--- src/rtl/mips_pkg.sv ---
// Shared encodings for the EXE-stage multiply/divide unit.
package mips_pkg;

   localparam int WIDTH = 32;

   typedef enum logic [1:0] {
      MD_MULT  = 2'b00,
      MD_MULTU = 2'b01,
      MD_DIV   = 2'b10,
      MD_DIVU  = 2'b11
   } md_op_e;

   typedef enum logic [1:0] {
      ST_IDLE = 2'b00,
      ST_CALC = 2'b01,
      ST_SIGN = 2'b10
   } md_state_e;

   // Operation context captured at issue and held for the whole operation
   typedef struct packed {
      md_op_e op;
      logic   sign_a;
      logic   sign_b;
      logic   dz;      // divide by zero: skip iteration, result preloaded
   } md_ctx_t;

   function automatic logic op_is_signed(input logic [1:0] op);
      return (op == MD_MULT) || (op == MD_DIV);
   endfunction

   function automatic logic op_is_div(input logic [1:0] op);
      return (op == MD_DIV) || (op == MD_DIVU);
   endfunction

endpackage

--- src/rtl/muldiv_signfix.sv ---
// Combinational sign handling for the mul/div unit: magnitude extraction of
// the forwarded operands at issue, and sign correction of the raw
// product or {remainder, quotient} at the end of an operation.
module muldiv_signfix
   import mips_pkg::*;
#(
   parameter int WIDTH = 32
) (
   input  logic [1:0]         cap_op,
   input  logic [WIDTH-1:0]   cap_a,
   input  logic [WIDTH-1:0]   cap_b,
   output logic               cap_sa,
   output logic               cap_sb,
   output logic [WIDTH-1:0]   abs_a,
   output logic [WIDTH-1:0]   abs_b,
   input  logic [1:0]         fix_op,
   input  logic               fix_sa,
   input  logic               fix_sb,
   input  logic [2*WIDTH-1:0] fix_val,
   output logic [WIDTH-1:0]   res_hi,
   output logic [WIDTH-1:0]   res_lo
);

   logic [2*WIDTH-1:0] prod;
   logic [WIDTH-1:0]   quo;
   logic [WIDTH-1:0]   rem;

   // Capture side: unsigned ops pass operands through untouched
   always_comb begin
      cap_sa = op_is_signed(cap_op) & cap_a[WIDTH-1];
      cap_sb = op_is_signed(cap_op) & cap_b[WIDTH-1];
      abs_a  = cap_sa ? -cap_a : cap_a;
      abs_b  = cap_sb ? -cap_b : cap_b;
   end

   // Result side: 2W negate for products, separate quotient/remainder fixes
   always_comb begin
      prod   = (fix_sa ^ fix_sb) ? -fix_val : fix_val;
      quo    = fix_val[WIDTH-1:0];
      rem    = fix_val[2*WIDTH-1:WIDTH];
      res_hi = prod[2*WIDTH-1:WIDTH];
      res_lo = prod[WIDTH-1:0];
      if (op_is_div(fix_op)) begin
         res_lo = (fix_sa ^ fix_sb) ? -quo : quo;
         res_hi = fix_sa ? -rem : rem;
      end
   end

endmodule

--- src/rtl/exe_muldiv_unit.sv ---
// Iterative MULT/MULTU/DIV/DIVU unit for the EXE stage; owns HI/LO.
// One radix-2 step per cycle (shift-add multiply, restoring divide),
// followed by a single sign-correction cycle.
// Optional build macro MULDIV_EARLY_OUT_EN: multiplies leave CALC as soon
// as the remaining multiplier bits are zero; the accumulator is then
// realigned by a barrel shift in SIGN.
module exe_muldiv_unit
   import mips_pkg::*;
#(
   parameter int WIDTH = 32,
   parameter int CNT_W = 6
) (
   input  logic             clk,
   input  logic             rst,
   input  logic             start,
   input  logic [1:0]       op,
   input  logic [WIDTH-1:0] opA,
   input  logic [WIDTH-1:0] opB,
   input  logic             flush,
   input  logic             hi_we,
   input  logic             lo_we,
   input  logic [WIDTH-1:0] wdata,
   output logic [WIDTH-1:0] hi,
   output logic [WIDTH-1:0] lo,
   output logic             busy,
   output logic             done
);

   localparam logic [CNT_W-1:0] LAST = CNT_W'(WIDTH - 1);

   md_state_e          state;
   md_ctx_t            ctx;
   logic [WIDTH-1:0]   aq;
   logic [WIDTH-1:0]   bq;
   logic [2*WIDTH:0]   acc;
   logic [CNT_W-1:0]   cnt;

   logic               cap_sa;
   logic               cap_sb;
   logic [WIDTH-1:0]   abs_a;
   logic [WIDTH-1:0]   abs_b;
   logic [2*WIDTH-1:0] fix_val;
   logic [WIDTH-1:0]   res_hi;
   logic [WIDTH-1:0]   res_lo;

   logic               is_div;
   logic               calc_last;
   logic [WIDTH:0]     mul_sum;
   logic [2*WIDTH:0]   mul_next;
   logic [WIDTH:0]     div_trial;
   logic [2*WIDTH:0]   div_next;

   muldiv_signfix #(.WIDTH(WIDTH)) u_signfix (
      .cap_op  (op),
      .cap_a   (opA),
      .cap_b   (opB),
      .cap_sa  (cap_sa),
      .cap_sb  (cap_sb),
      .abs_a   (abs_a),
      .abs_b   (abs_b),
      .fix_op  (ctx.op),
      .fix_sa  (ctx.sign_a),
      .fix_sb  (ctx.sign_b),
      .fix_val (fix_val),
      .res_hi  (res_hi),
      .res_lo  (res_lo)
   );

   assign is_div = op_is_div(ctx.op);

   // One radix-2 step for each operation type. acc[2W] is always zero
   // between steps, so the W+1-bit sum cannot overflow.
   always_comb begin
      mul_sum   = acc[2*WIDTH:WIDTH] + {1'b0, aq};
      mul_next  = {(acc[0] ? mul_sum : acc[2*WIDTH:WIDTH]), acc[WIDTH-1:0]} >> 1;
      div_trial = {acc[2*WIDTH-1:WIDTH], acc[WIDTH-1]} - {1'b0, bq};
      div_next  = div_trial[WIDTH] ? {1'b0, acc[2*WIDTH-2:0], 1'b0}
                                   : {1'b0, div_trial[WIDTH-1:0], acc[WIDTH-2:0], 1'b1};
   end

`ifdef MULDIV_EARLY_OUT_EN
   logic [WIDTH-1:0] mul_rest;
   logic [CNT_W-1:0] shamt;

   // Multiplier bits not yet consumed after the step taken this cycle
   assign mul_rest  = bq >> (cnt + 1'b1);
   assign calc_last = (cnt == LAST) || (!is_div && (mul_rest == '0));
   // cnt steps were taken; finish the remaining zero-bit shifts at once
   assign shamt     = CNT_W'(WIDTH) - cnt;
   assign fix_val   = acc[2*WIDTH-1:0] >> shamt;
`else
   assign calc_last = (cnt == LAST);
   assign fix_val   = acc[2*WIDTH-1:0];
`endif

   // Control FSM plus HI/LO ownership; busy/done are registered
   always_ff @(posedge clk) begin
      if (rst) begin
         state <= ST_IDLE;
         ctx   <= '0;
         aq    <= '0;
         bq    <= '0;
         acc   <= '0;
         cnt   <= '0;
         hi    <= '0;
         lo    <= '0;
         busy  <= 1'b0;
         done  <= 1'b0;
      end else begin
         done <= 1'b0;
         case (state)
            ST_IDLE: begin
               if (start && !flush) begin
                  ctx.op     <= md_op_e'(op);
                  ctx.sign_a <= cap_sa;
                  ctx.sign_b <= cap_sb;
                  ctx.dz     <= op_is_div(op) && (opB == '0);
                  aq         <= abs_a;
                  bq         <= abs_b;
                  cnt        <= '0;
                  busy       <= 1'b1;
                  if (op_is_div(op) && (opB == '0)) begin
                     // Result is known now: hi = raw dividend, lo = all ones
                     acc   <= {1'b0, opA, {WIDTH{1'b1}}};
                     state <= ST_SIGN;
                  end else if (op_is_div(op)) begin
                     acc   <= {1'b0, {WIDTH{1'b0}}, abs_a};
                     state <= ST_CALC;
                  end else begin
                     acc   <= {{(WIDTH+1){1'b0}}, abs_b};
                     state <= ST_CALC;
                  end
               end else if (!start) begin
                  if (hi_we) hi <= wdata;
                  if (lo_we) lo <= wdata;
               end
            end
            ST_CALC: begin
               if (flush) begin
                  state <= ST_IDLE;
                  busy  <= 1'b0;
               end else begin
                  acc <= is_div ? div_next : mul_next;
                  cnt <= cnt + 1'b1;
                  if (calc_last) state <= ST_SIGN;
               end
            end
            ST_SIGN: begin
               state <= ST_IDLE;
               busy  <= 1'b0;
               if (!flush) begin
                  done <= 1'b1;
                  if (ctx.dz) begin
                     hi <= acc[2*WIDTH-1:WIDTH];
                     lo <= acc[WIDTH-1:0];
                  end else begin
                     hi <= res_hi;
                     lo <= res_lo;
                  end
               end
            end
            default: begin
               state <= ST_IDLE;
               busy  <= 1'b0;
            end
         endcase
      end
   end

endmodule

--- config.mk ---
export PLATFORM = asap7
export DESIGN_NAME = exe_muldiv_unit
export DESIGN_NICKNAME = d
export VERILOG_FILES = /design/src/rtl/mips_pkg.sv /design/src/rtl/muldiv_signfix.sv /design/src/rtl/exe_muldiv_unit.sv
export SDC_FILE = /design/constraint.sdc
export NUM_CORES = 1
export LEC_CHECK = 0
export ABC_CLOCK_PERIOD_IN_PS = 386
export BUFFER_PORTS_ARGS = -buffer_cell BUFx2_ASAP7_75t_R
export CAP_MARGIN = 5
export CORE_MARGIN = 0.5
export CORE_UTILIZATION = 50
export CORNER = BC
export DETAILED_ROUTE_END_ITERATION = 6
export HOLD_SLACK_MARGIN = 3.0
export PLACE_DENSITY = 0.85
export SYNTH_ARGS = -nofsm -noshare
export SYNTH_HDL_FRONTEND = slang
export SYNTH_HIERARCHICAL = 1
export SYNTH_MINIMUM_KEEP_SIZE = 0
export SYNTH_SLANG_ARGS = --single-unit
export TNS_END_PERCENT = 5
--- constraint.sdc ---
# times in ps, capacitances in fF
create_clock -name clk -period 386 [get_ports clk]
set_input_delay 96.5 -clock clk [delete_from_list [all_inputs] [get_ports clk]]
set_output_delay 96.5 -clock clk [all_outputs]
set_load 3 [all_outputs]
==> impl_metrics.toml, run 1 <==
[power_and_ir_drop]
swShare_pct = 35.28
internal_power_mw = 2.151
power.total_mw = 3.324
switchingPower_mw = 1.173
powerDensity_nw_per_um2 = 10220
p_leak_nw = 234.6
power_frac_clock_pct = 22.1
comb_power_share_pct = 48.3
power_frac_seq_pct = 29.6
vdd_ir_drop_max_mv = 5.255

[layout]
area_growth_pct = 5.539
layout-drive-gt1-share_pct = 49.21
fin_area_um2 = 325.3
final_util_pct = 53.42
stdcell_count = 2901
antenna_cells = 0
nets = 2820

[clock_network]
clk_pin_slew_ps = 17
clock_path_buffers = 3
htree_levels = 1
cts_hold_repair.buffers = 0
post-cts-setup-buffer-count = 0
insertion_delay_ps = 64
cts-resized-gates = 0
cts-buffers-inserted = 13
root_buffer = "BUFx8"
cts_tree = "built"
clock_sinks = 206

[placed_design]
post-place-ws_ps = -14.37
port_buffers = 169
place_area_um2 = 319.5
dp.cells = 2881
place.gp.congestion = 0.6705
dp_hpwl_mm = 6.877

[worst_setup_path]
start_kind = "flop"
worstPathCellList = "INVx2 > FAx1 > OA21x2 > OAI22x1 > AOI211x1 > OA21x2 > AO211x2 > OA21x2 > OA211x2 > AOI21x1 > XNOR2x2 > OA33x2 > OAI21x1"
cpPeakStageDelay_ps = 57
cpMostUsedCell = "OA21x2"
path_class = "flop to flop"
cp_data_required_time_ps = 438
worstPathArrival_ps = 423
endpoint_kind = "flop"
critical_path.max_fanout = 13
slowest_stage = "DFFHQNx1"

[synth]
avgSynthCellArea_um2 = 0.1168
synth_nets = 2744
yosysWarnings = 33
syn_inst = 2638
synthesis.area_um2 = 308.2

[detailed_routing]
first_iter_violations = 796
vias_per_cell = 9.127
vias = 26480
drcViolationCount = 0
wl_per_cell_um = 3.050
drtPass1Iterations = 7
antenna_left = 0
wl_mm = 8.847

[floorplanning]
start_util_pct = 50.61
io_pins = 170
fp.dieW_um = 25.83
rows = 91
coreArea_um2 = 609.0
die_h_um = 25.83
dieArea_um2 = 667.1

[global_routing]
grt-ovfl-total = 0
grt_max_degree = 69
gr-usage-all-layers_pct = 15.19
grt_pass1_wl_mm = 12.89
grt_pass1_vias = 22670

[outcome]
status = "finished, final reports clean"

[timing]
period_needed_ps = 370.7
hold_violations = 0
fin_skew_ps = 5.990
rsz0062_at_grt = "no"
finalCritPeriodShare_pct = 96.04
tns_ps = 0
setup_viol = 0
hold-worst-slack_ps = 42.29
fin_ws_ps = 15.28
tightestPinTransition_ps = 160.0
max_freq_mhz = 2697
maxSlewHeadroom_pct = 50.00
drv_slew = 0

[flow_run]
max_cap_violations = 0

[min_path]
hp-class = "flop to flop"
==> final timing paths <==
path / from / endpoint / slack [ps] / cells after the start
max: acc[33]$_SDFFE_PP0P_ / acc[61]$_SDFFE_PP0P_ / 15 / 13
min: cnt[4]$_SDFFE_PP0P_ / cnt[4]$_SDFFE_PP0P_ / 42 / 1
max reg2reg: acc[33]$_SDFFE_PP0P_ / acc[61]$_SDFFE_PP0P_ / 15 / 13
min reg2reg: cnt[4]$_SDFFE_PP0P_ / cnt[4]$_SDFFE_PP0P_ / 42 / 1
==> sequential cells by signal, indices dropped and copies added (netlist names) <==
name	flops
state	2
cnt	6
ctx	4
aq	32
bq	32
lo	32
busy	1
done	1
acc	64
hi	32
==> placed cells by master, fill, tap and decap left out, types with 119 or more instances in the layout <==
cell type	instances
OR3x1	131
AO21x1	238
XNOR2x2	146
AND2x2	155
NAND2x1	241
XOR2x2	119
OA21x2	208
BUFx2	170
INVx1	160
OA211x2	240
DFFHQNx1	205
==> critical path, delay by kind of cell (launching register included) <==
kind | cells | cell delay (ps)
AO/OA/AOI/OAI | 10 | 206
XOR/XNOR | 1 | 25
adder cells (fa/ha/maj) | 1 | 31
flip-flops | 1 | 57
buffers and inverters | 1 | 34
==> final cells by class <==
class,instances,area (µm²)
timing repair buffer,276,22.32
multi-input combinational,2043,224.0
fill,2831,283.7
clock buffer,18,5.555
sequential,206,60.10
inverter,174,7.815
tap,182,5.307
clock inverter,2,0.2187
==> metal layers <==
| layer | global-route usage [%] | routed length, µm |
|---|---|---|
| M7 | 0.008325 | 0 |
| M6 | 0.09470 | 25 |
| M5 | 3.043 | 311 |
| M4 | 4.622 | 1518 |
| M3 | 30.40 | 4154 |
| M2 | 35.74 | 2838 |
==> power groups by stage <==
stage               clock network (mW)  registers [mW]  logic (mW)
floorplan                            0           0.961        1.40
global placement                     0            1.00        1.56
detailed placement                   0            1.01        1.57
CTS                              0.727           0.981        1.58
global route                     0.748           0.984        1.64
finish                           0.735           0.983        1.61
No activity file was read; power rests on OpenSTA's default activity.
==> run 2: changes to the inputs <==
--- a/config.mk
+++ b/config.mk
@@ -15,8 +15,7 @@
 export HOLD_SLACK_MARGIN = 3.0
 export PLACE_DENSITY = 0.85
+export RECOVER_POWER = 100
 export SYNTH_ARGS = -nofsm -noshare
 export SYNTH_HDL_FRONTEND = slang
-export SYNTH_HIERARCHICAL = 1
-export SYNTH_MINIMUM_KEEP_SIZE = 0
 export SYNTH_SLANG_ARGS = --single-unit
 export TNS_END_PERCENT = 5
==> constraint.sdc (replaced) <==
# times in ps, capacitances in fF
create_clock -name clk -period 386 [get_ports clk]
set_input_delay 77.2 -clock clk [delete_from_list [all_inputs] [get_ports clk]]
set_output_delay 77.2 -clock clk [all_outputs]
set_load 3 [all_outputs]
==> impl_metrics.toml, run 2 <==
[synth]
synthesis.area_um2 = 283.9
synth_top_cell_by_area = "DFFHQNx1"
ys_ff_latch = 206
synth_area_leaders = "DFFHQNx1 21%, XNOR2x2 11%, AO21x1 9.6%"
avgSynthCellArea_um2 = 0.1187
async_reset_ff_share_pct = 0
synth.distinct_cells = 43
syn_inst = 2391
ys.flop_type = "DFFHQNx1"
synthMostInstantiatedCell = "AO21x1"
synth_nets = 2497
ys_seq_area_share_pct = 21.16
yosysWarnings = 1
yosys.area.top_type_share_pct = 21.16
synth_common_cells = "311 x AO21x1, 206 x DFFHQNx1, 199 x XNOR2x2, 180 x AND2x2, 174 x BUFx2"

[global_routing]
gr-usage-all-layers_pct = 15.22
grt_pass1_wl_mm = 11.74
grt_pass1_vias = 20810
grt_max_degree = 70
grt-ovfl-total = 0

[clock_network]
clk_pin_slew_ps = 15
cts-buffers-inserted = 13
clock_path_buffers = 3
clock_sinks = 206
post-cts-setup-buffer-count = 0
insertion_delay_ps = 70
htree_levels = 1
cts-resized-gates = 0
root_buffer = "BUFx8"
cts_tree = "built"
cts_hold_repair.buffers = 0

[flow_run]
max_cap_violations = 0

[worst_setup_path]
critPathTopFamily = "compound AO/OA/AOI/OAI gates"
worstPathCellList = "FAx1 > MAJx2 > OA211x2 > OA211x2 > AO211x2 > AO21x1 > XNOR2x2 > BUFx2 > AND2x2 > XNOR2x2 > AND2x2 > OA211x2"
worstPathArrival_ps = 436
critical_path.max_fanout = 11
slowest_stage = "DFFHQNx1"
path_class = "flop to flop"
cpMostUsedCell = "OA211x2"
endpoint_kind = "flop"
cp_data_required_time_ps = 448
start_kind = "flop"
crit_buf_inv = 1
cpPeakStageDelay_ps = 61

[floorplanning]
dieArea_um2 = 616.4
die_h_um = 24.83
start_util_pct = 50.28
rows = 88
io_pins = 170
fp.dieW_um = 24.83
coreArea_um2 = 564.5

[power_and_ir_drop]
power_frac_seq_pct = 30.1
power_frac_clock_pct = 21.7
p_leak_nw = 217.8
vdd_ir_drop_max_mv = 4.977
comb_power_share_pct = 48.3
powerDensity_nw_per_um2 = 10640
internal_power_mw = 2.087
swShare_pct = 35.37
switchingPower_mw = 1.142
power.total_mw = 3.229

[layout]
stdcell_count = 2688
top_register = "acc"
final_common_cell = "AO21x1"
antenna_cells = 0
area_growth_pct = 6.918
layout-drive-gt1-share_pct = 47.13
nets = 2611
n_fill_cell = 2620
largest_reg_flops = 64
final_util_pct = 53.76
layout_common_cells = "311 x AO21x1, 206 x DFFHQNx1, 199 x XNOR2x2"

[min_path]
hp-class = "input port to flop"

[detailed_routing]
wl_m4_mm = 1.650
m3_length_mm = 3.790
vias = 24150
antenna_left = 0
wl_m2_mm = 2.417
vias_per_cell = 8.983
first_iter_violations = 728
drcViolationCount = 0
wl_per_cell_um = 3.012
drtPass1Iterations = 6
wl_mm = 8.096

[timing]
fin_skew_ps = 8.286
drv_slew = 0
period_needed_ps = 374.7
fin_ws_ps = 11.33
max_freq_mhz = 2669
rsz0062_at_grt = "no"
hold-worst-slack_ps = 33.36
finalCritPeriodShare_pct = 97.06
maxSlewHeadroom_pct = 42.15
tightestPinTransition_ps = 185.1
setup_viol = 0
hold_violations = 0

[placed_design]
post-place-ws_ps = -15.69
place.gp.congestion = 0.6645
port_buffers = 169
dp_hpwl_mm = 6.400
dp.cells = 2666

[outcome]
status = "finished, final reports clean"
==> run 2: cell count changes in the layout (fill, tap and decap cells not counted), moves of 20 or more <==
| cell | previous run | this run |
|---|---|---|
| NAND2x1 | 241 | 149 |
| OA211x2 | 240 | 159 |
| OA21x2 | 208 | 132 |
| AO21x1 | 238 | 311 |
| OR3x1 | 131 | 73 |
| XNOR2x2 | 146 | 199 |
| OR4x1 | 70 | 20 |
| XOR2x2 | 119 | 73 |
| AND3x1 | 41 | 85 |
| AND2x2 | 155 | 181 |
| NOR2x1 | 96 | 76 |
==> run 2: final timing paths <==
path                                            from                   end  slack (ps)  cells after the start
worst max-delay path            acc[32]$_SDFFE_PP0P_  acc[36]$_SDFFE_PP0P_          11                     12
worst min-delay path                           flush       done$_SDFF_PP0_          33                      3
worst max register to register  acc[32]$_SDFFE_PP0P_  acc[36]$_SDFFE_PP0P_          11                     12
worst min register to register    hi[2]$_SDFFE_PP0P_    hi[2]$_SDFFE_PP0P_          41                      1
==> run 2: cell type report <==
type	instances	area (µm²)	share of cell area, %
clock buffer	17	4.913	1.619
clock inverter	5	0.7873	0.2594
inverter	159	6.969	2.296
multi-input combinational	1845	203.3	66.99
sequential	206	60.07	19.79
tap	176	5.132	1.691
timing repair buffer	280	22.32	7.355
==> run 2: power by group through the flow <==
stage	Clock [mW]	Combinational [mW]	Sequential, mW
4_1_cts	0.691	1.54	0.971
6_report	0.699	1.56	0.972
5_1_grt	0.715	1.59	0.973
3_3_place_gp	0	1.51	0.994
2_1_floorplan	0	1.33	0.967
3_5_place_dp	0	1.53	0.996
==> run 2: per-layer routing <==
metal  vias up  global-route usage, %  part of all wire (%)
M3        2605                  30.40                    47
M7           -                 0.1272                 0.086
M6           2                      0                  0.19
M2       12640                  34.72                    30
M4         237                  6.375                    20
M1        8642                      -                     -
M5          18                  2.425                   2.6
==> run 2: per-stage QoR <==
stage,instance area (µm²),TNS (ps)
finish,303.5,0
global route,303.5,0
global placement,298.3,-81.67
floorplan,283.9,0
detailed placement,298.3,-221.0
CTS,304.0,0
==> run 2: cell families after synthesis <==
group,share of synthesized area [%]
AOI/OAI and AO/OA,30.86
xor gates and xnor gates,15.37
adders and majority gates,1.993
buffers and inverters,7.175
DFF,21.16
and+or+nand+nor,23.45
==> run 2: worst min-delay path: stages <==
cell and delay (ps):
BUFx2 15, OR3x1 12, INVx1 5
==> run 3: changes to the inputs <==
- ABC_CLOCK_PERIOD_IN_PS: 386 -> 365
- PLACE_DENSITY: 0.85 -> 0.82
- SYNTH_HIERARCHICAL: default -> 1
- SYNTH_MINIMUM_KEEP_SIZE: default -> 0
- clock period: 386 -> 365 ps (I/O delays scaled with it)
==> impl_metrics.toml, run 3 (synthesis gave the netlist of run 1 again) <==
[layout]
top_register = "acc"
nets = 2860
final_common_cell = "NAND2x1"
layout-drive-gt1-share_pct = 49.95
seq_area_um2 = 60.10
antenna_cells = 0
multi_input_area_um2 = 224.0
stdcell_count = 2943
layout_common_cells = "241 x NAND2x1, 240 x OA211x2, 238 x AO21x1"
largest_reg_flops = 64
area_growth_pct = 6.381
n_fill_cell = 3018

[placed_design]
dp_hpwl_mm = 6.975
dp.cells = 2920
place.gp.congestion = 0.6907
port_buffers = 169

[floorplanning]
fp.dieW_um = 25.83
start_util_pct = 50.61
coreArea_um2 = 609.0
dieArea_um2 = 667.1
die_h_um = 25.83
rows = 91
io_pins = 170

[detailed_routing]
vias = 26310
drtPass1Iterations = 5
first_iter_violations = 817
drcViolationCount = 0
antenna_left = 0
vias_per_cell = 8.939
wl_mm = 8.928
wl_per_cell_um = 3.034

[timing]
tns_ps = 0
setup_viol = 0
maxSlewHeadroom_pct = 34.62
drv_slew = 0
period_needed_ps = 361.0
hold_violations = 0
tightestPinTransition_ps = 209.2
max_freq_mhz = 2770
fin_skew_ps = 7.803
rsz0062_at_grt = "no"
finalCritPeriodShare_pct = 98.90

[power_and_ir_drop]
power.total_mw = 3.498
vdd_ir_drop_max_mv = 4.204
p_leak_nw = 237.0
powerDensity_nw_per_um2 = 10670

[worst_setup_path]
worstPathArrival_ps = 422
start_kind = "flop"
cp_data_required_time_ps = 426
reg2regPathDepth = 12
critical_path.max_fanout = 5
r2r_slack_ps = 4
path_class = "flop to flop"
endpoint_kind = "flop"

[flow_run]
max_cap_violations = 0

[global_routing]
grt_max_degree = 66
grt_pass1_wl_mm = 12.90
grt_pass1_vias = 22500
gr-usage-all-layers_pct = 15.32
grt-ovfl-total = 0

[clock_network]
cts_hold_repair.buffers = 0
clock_path_buffers = 3
htree_levels = 1
cts_tree = "built"
clock_sinks = 206
cts-buffers-inserted = 14
clk_pin_slew_ps = 14
cts-resized-gates = 0
post-cts-setup-buffer-count = 0
root_buffer = "BUFx8"
insertion_delay_ps = 66

[min_path]
worstHoldPathCells = 3
hp-class = "input port to flop"

[outcome]
status = "finished, final reports clean"
## run 3: layout make-up
| type | instances | area share [%] |
|---|---|---|
| flip-flops and latches | 206 | 18.33 |
| well taps | 182 | 1.618 |
| repair buffers | 315 | 7.732 |
| inverters | 174 | 2.379 |
| clock inverters | 3 | 0.07559 |
| clock buffers | 20 | 1.556 |
| multi-input cells | 2043 | 68.31 |
## run 3: power by group
| part | switching [mW] | internal (mW) |
|---|---|---|
| combinational | 0.827 | 0.915 |
| sequential | 0.0863 | 0.939 |
| clock | 0.340 | 0.391 |
## run 3: final timing paths
path | to | start
worst min-delay path | done$_SDFF_PP0_ | flush
worst min register to register | cnt[4]$_SDFFE_PP0P_ | cnt[4]$_SDFFE_PP0P_
worst max register to register | acc[44]$_SDFFE_PP0P_ | acc[36]$_SDFFE_PP0P_
worst max-delay path | acc[44]$_SDFFE_PP0P_ | acc[36]$_SDFFE_PP0P_
## run 3: layer usage
layer  routed length, µm  global-route usage [%]  up-vias  share of wire (%)
M7                     0                       0        -                  0
M4                  1723                   6.840      218                 19
M5                   217                   2.104       11                2.4
M3                  4030                   29.46     2614                 45
M6                    14                       0        0               0.16
M1                     -                       -     9477                  -
M2                  2943                   36.46    13990                 33
## run 3: through the flow
stage,worst slack [ps],hold WS (ps),util [%],area (µm²)
floorplan,7.904,40.51,-,308.3
global placement,-33.86,41.73,53.11,323.4
detailed placement,-33.01,41.83,53.11,323.4
CTS,12.30,25.64,53.99,328.8
global route,3.529,26.15,53.84,327.9
finish,4.023,28.68,53.84,327.9
## run 3: worst max-delay path: stages (launching register included)
cell and delay (ps):
DFFHQNx1 56, BUFx2 30, XOR2x2 31, AND4x1 25
AOI211x1 27, OA22x2 32, OA21x2 22, XOR2x2 24
AND2x2 15, XNOR2x2 24, AO221x1 22, AO21x1 17
OA211x2 26
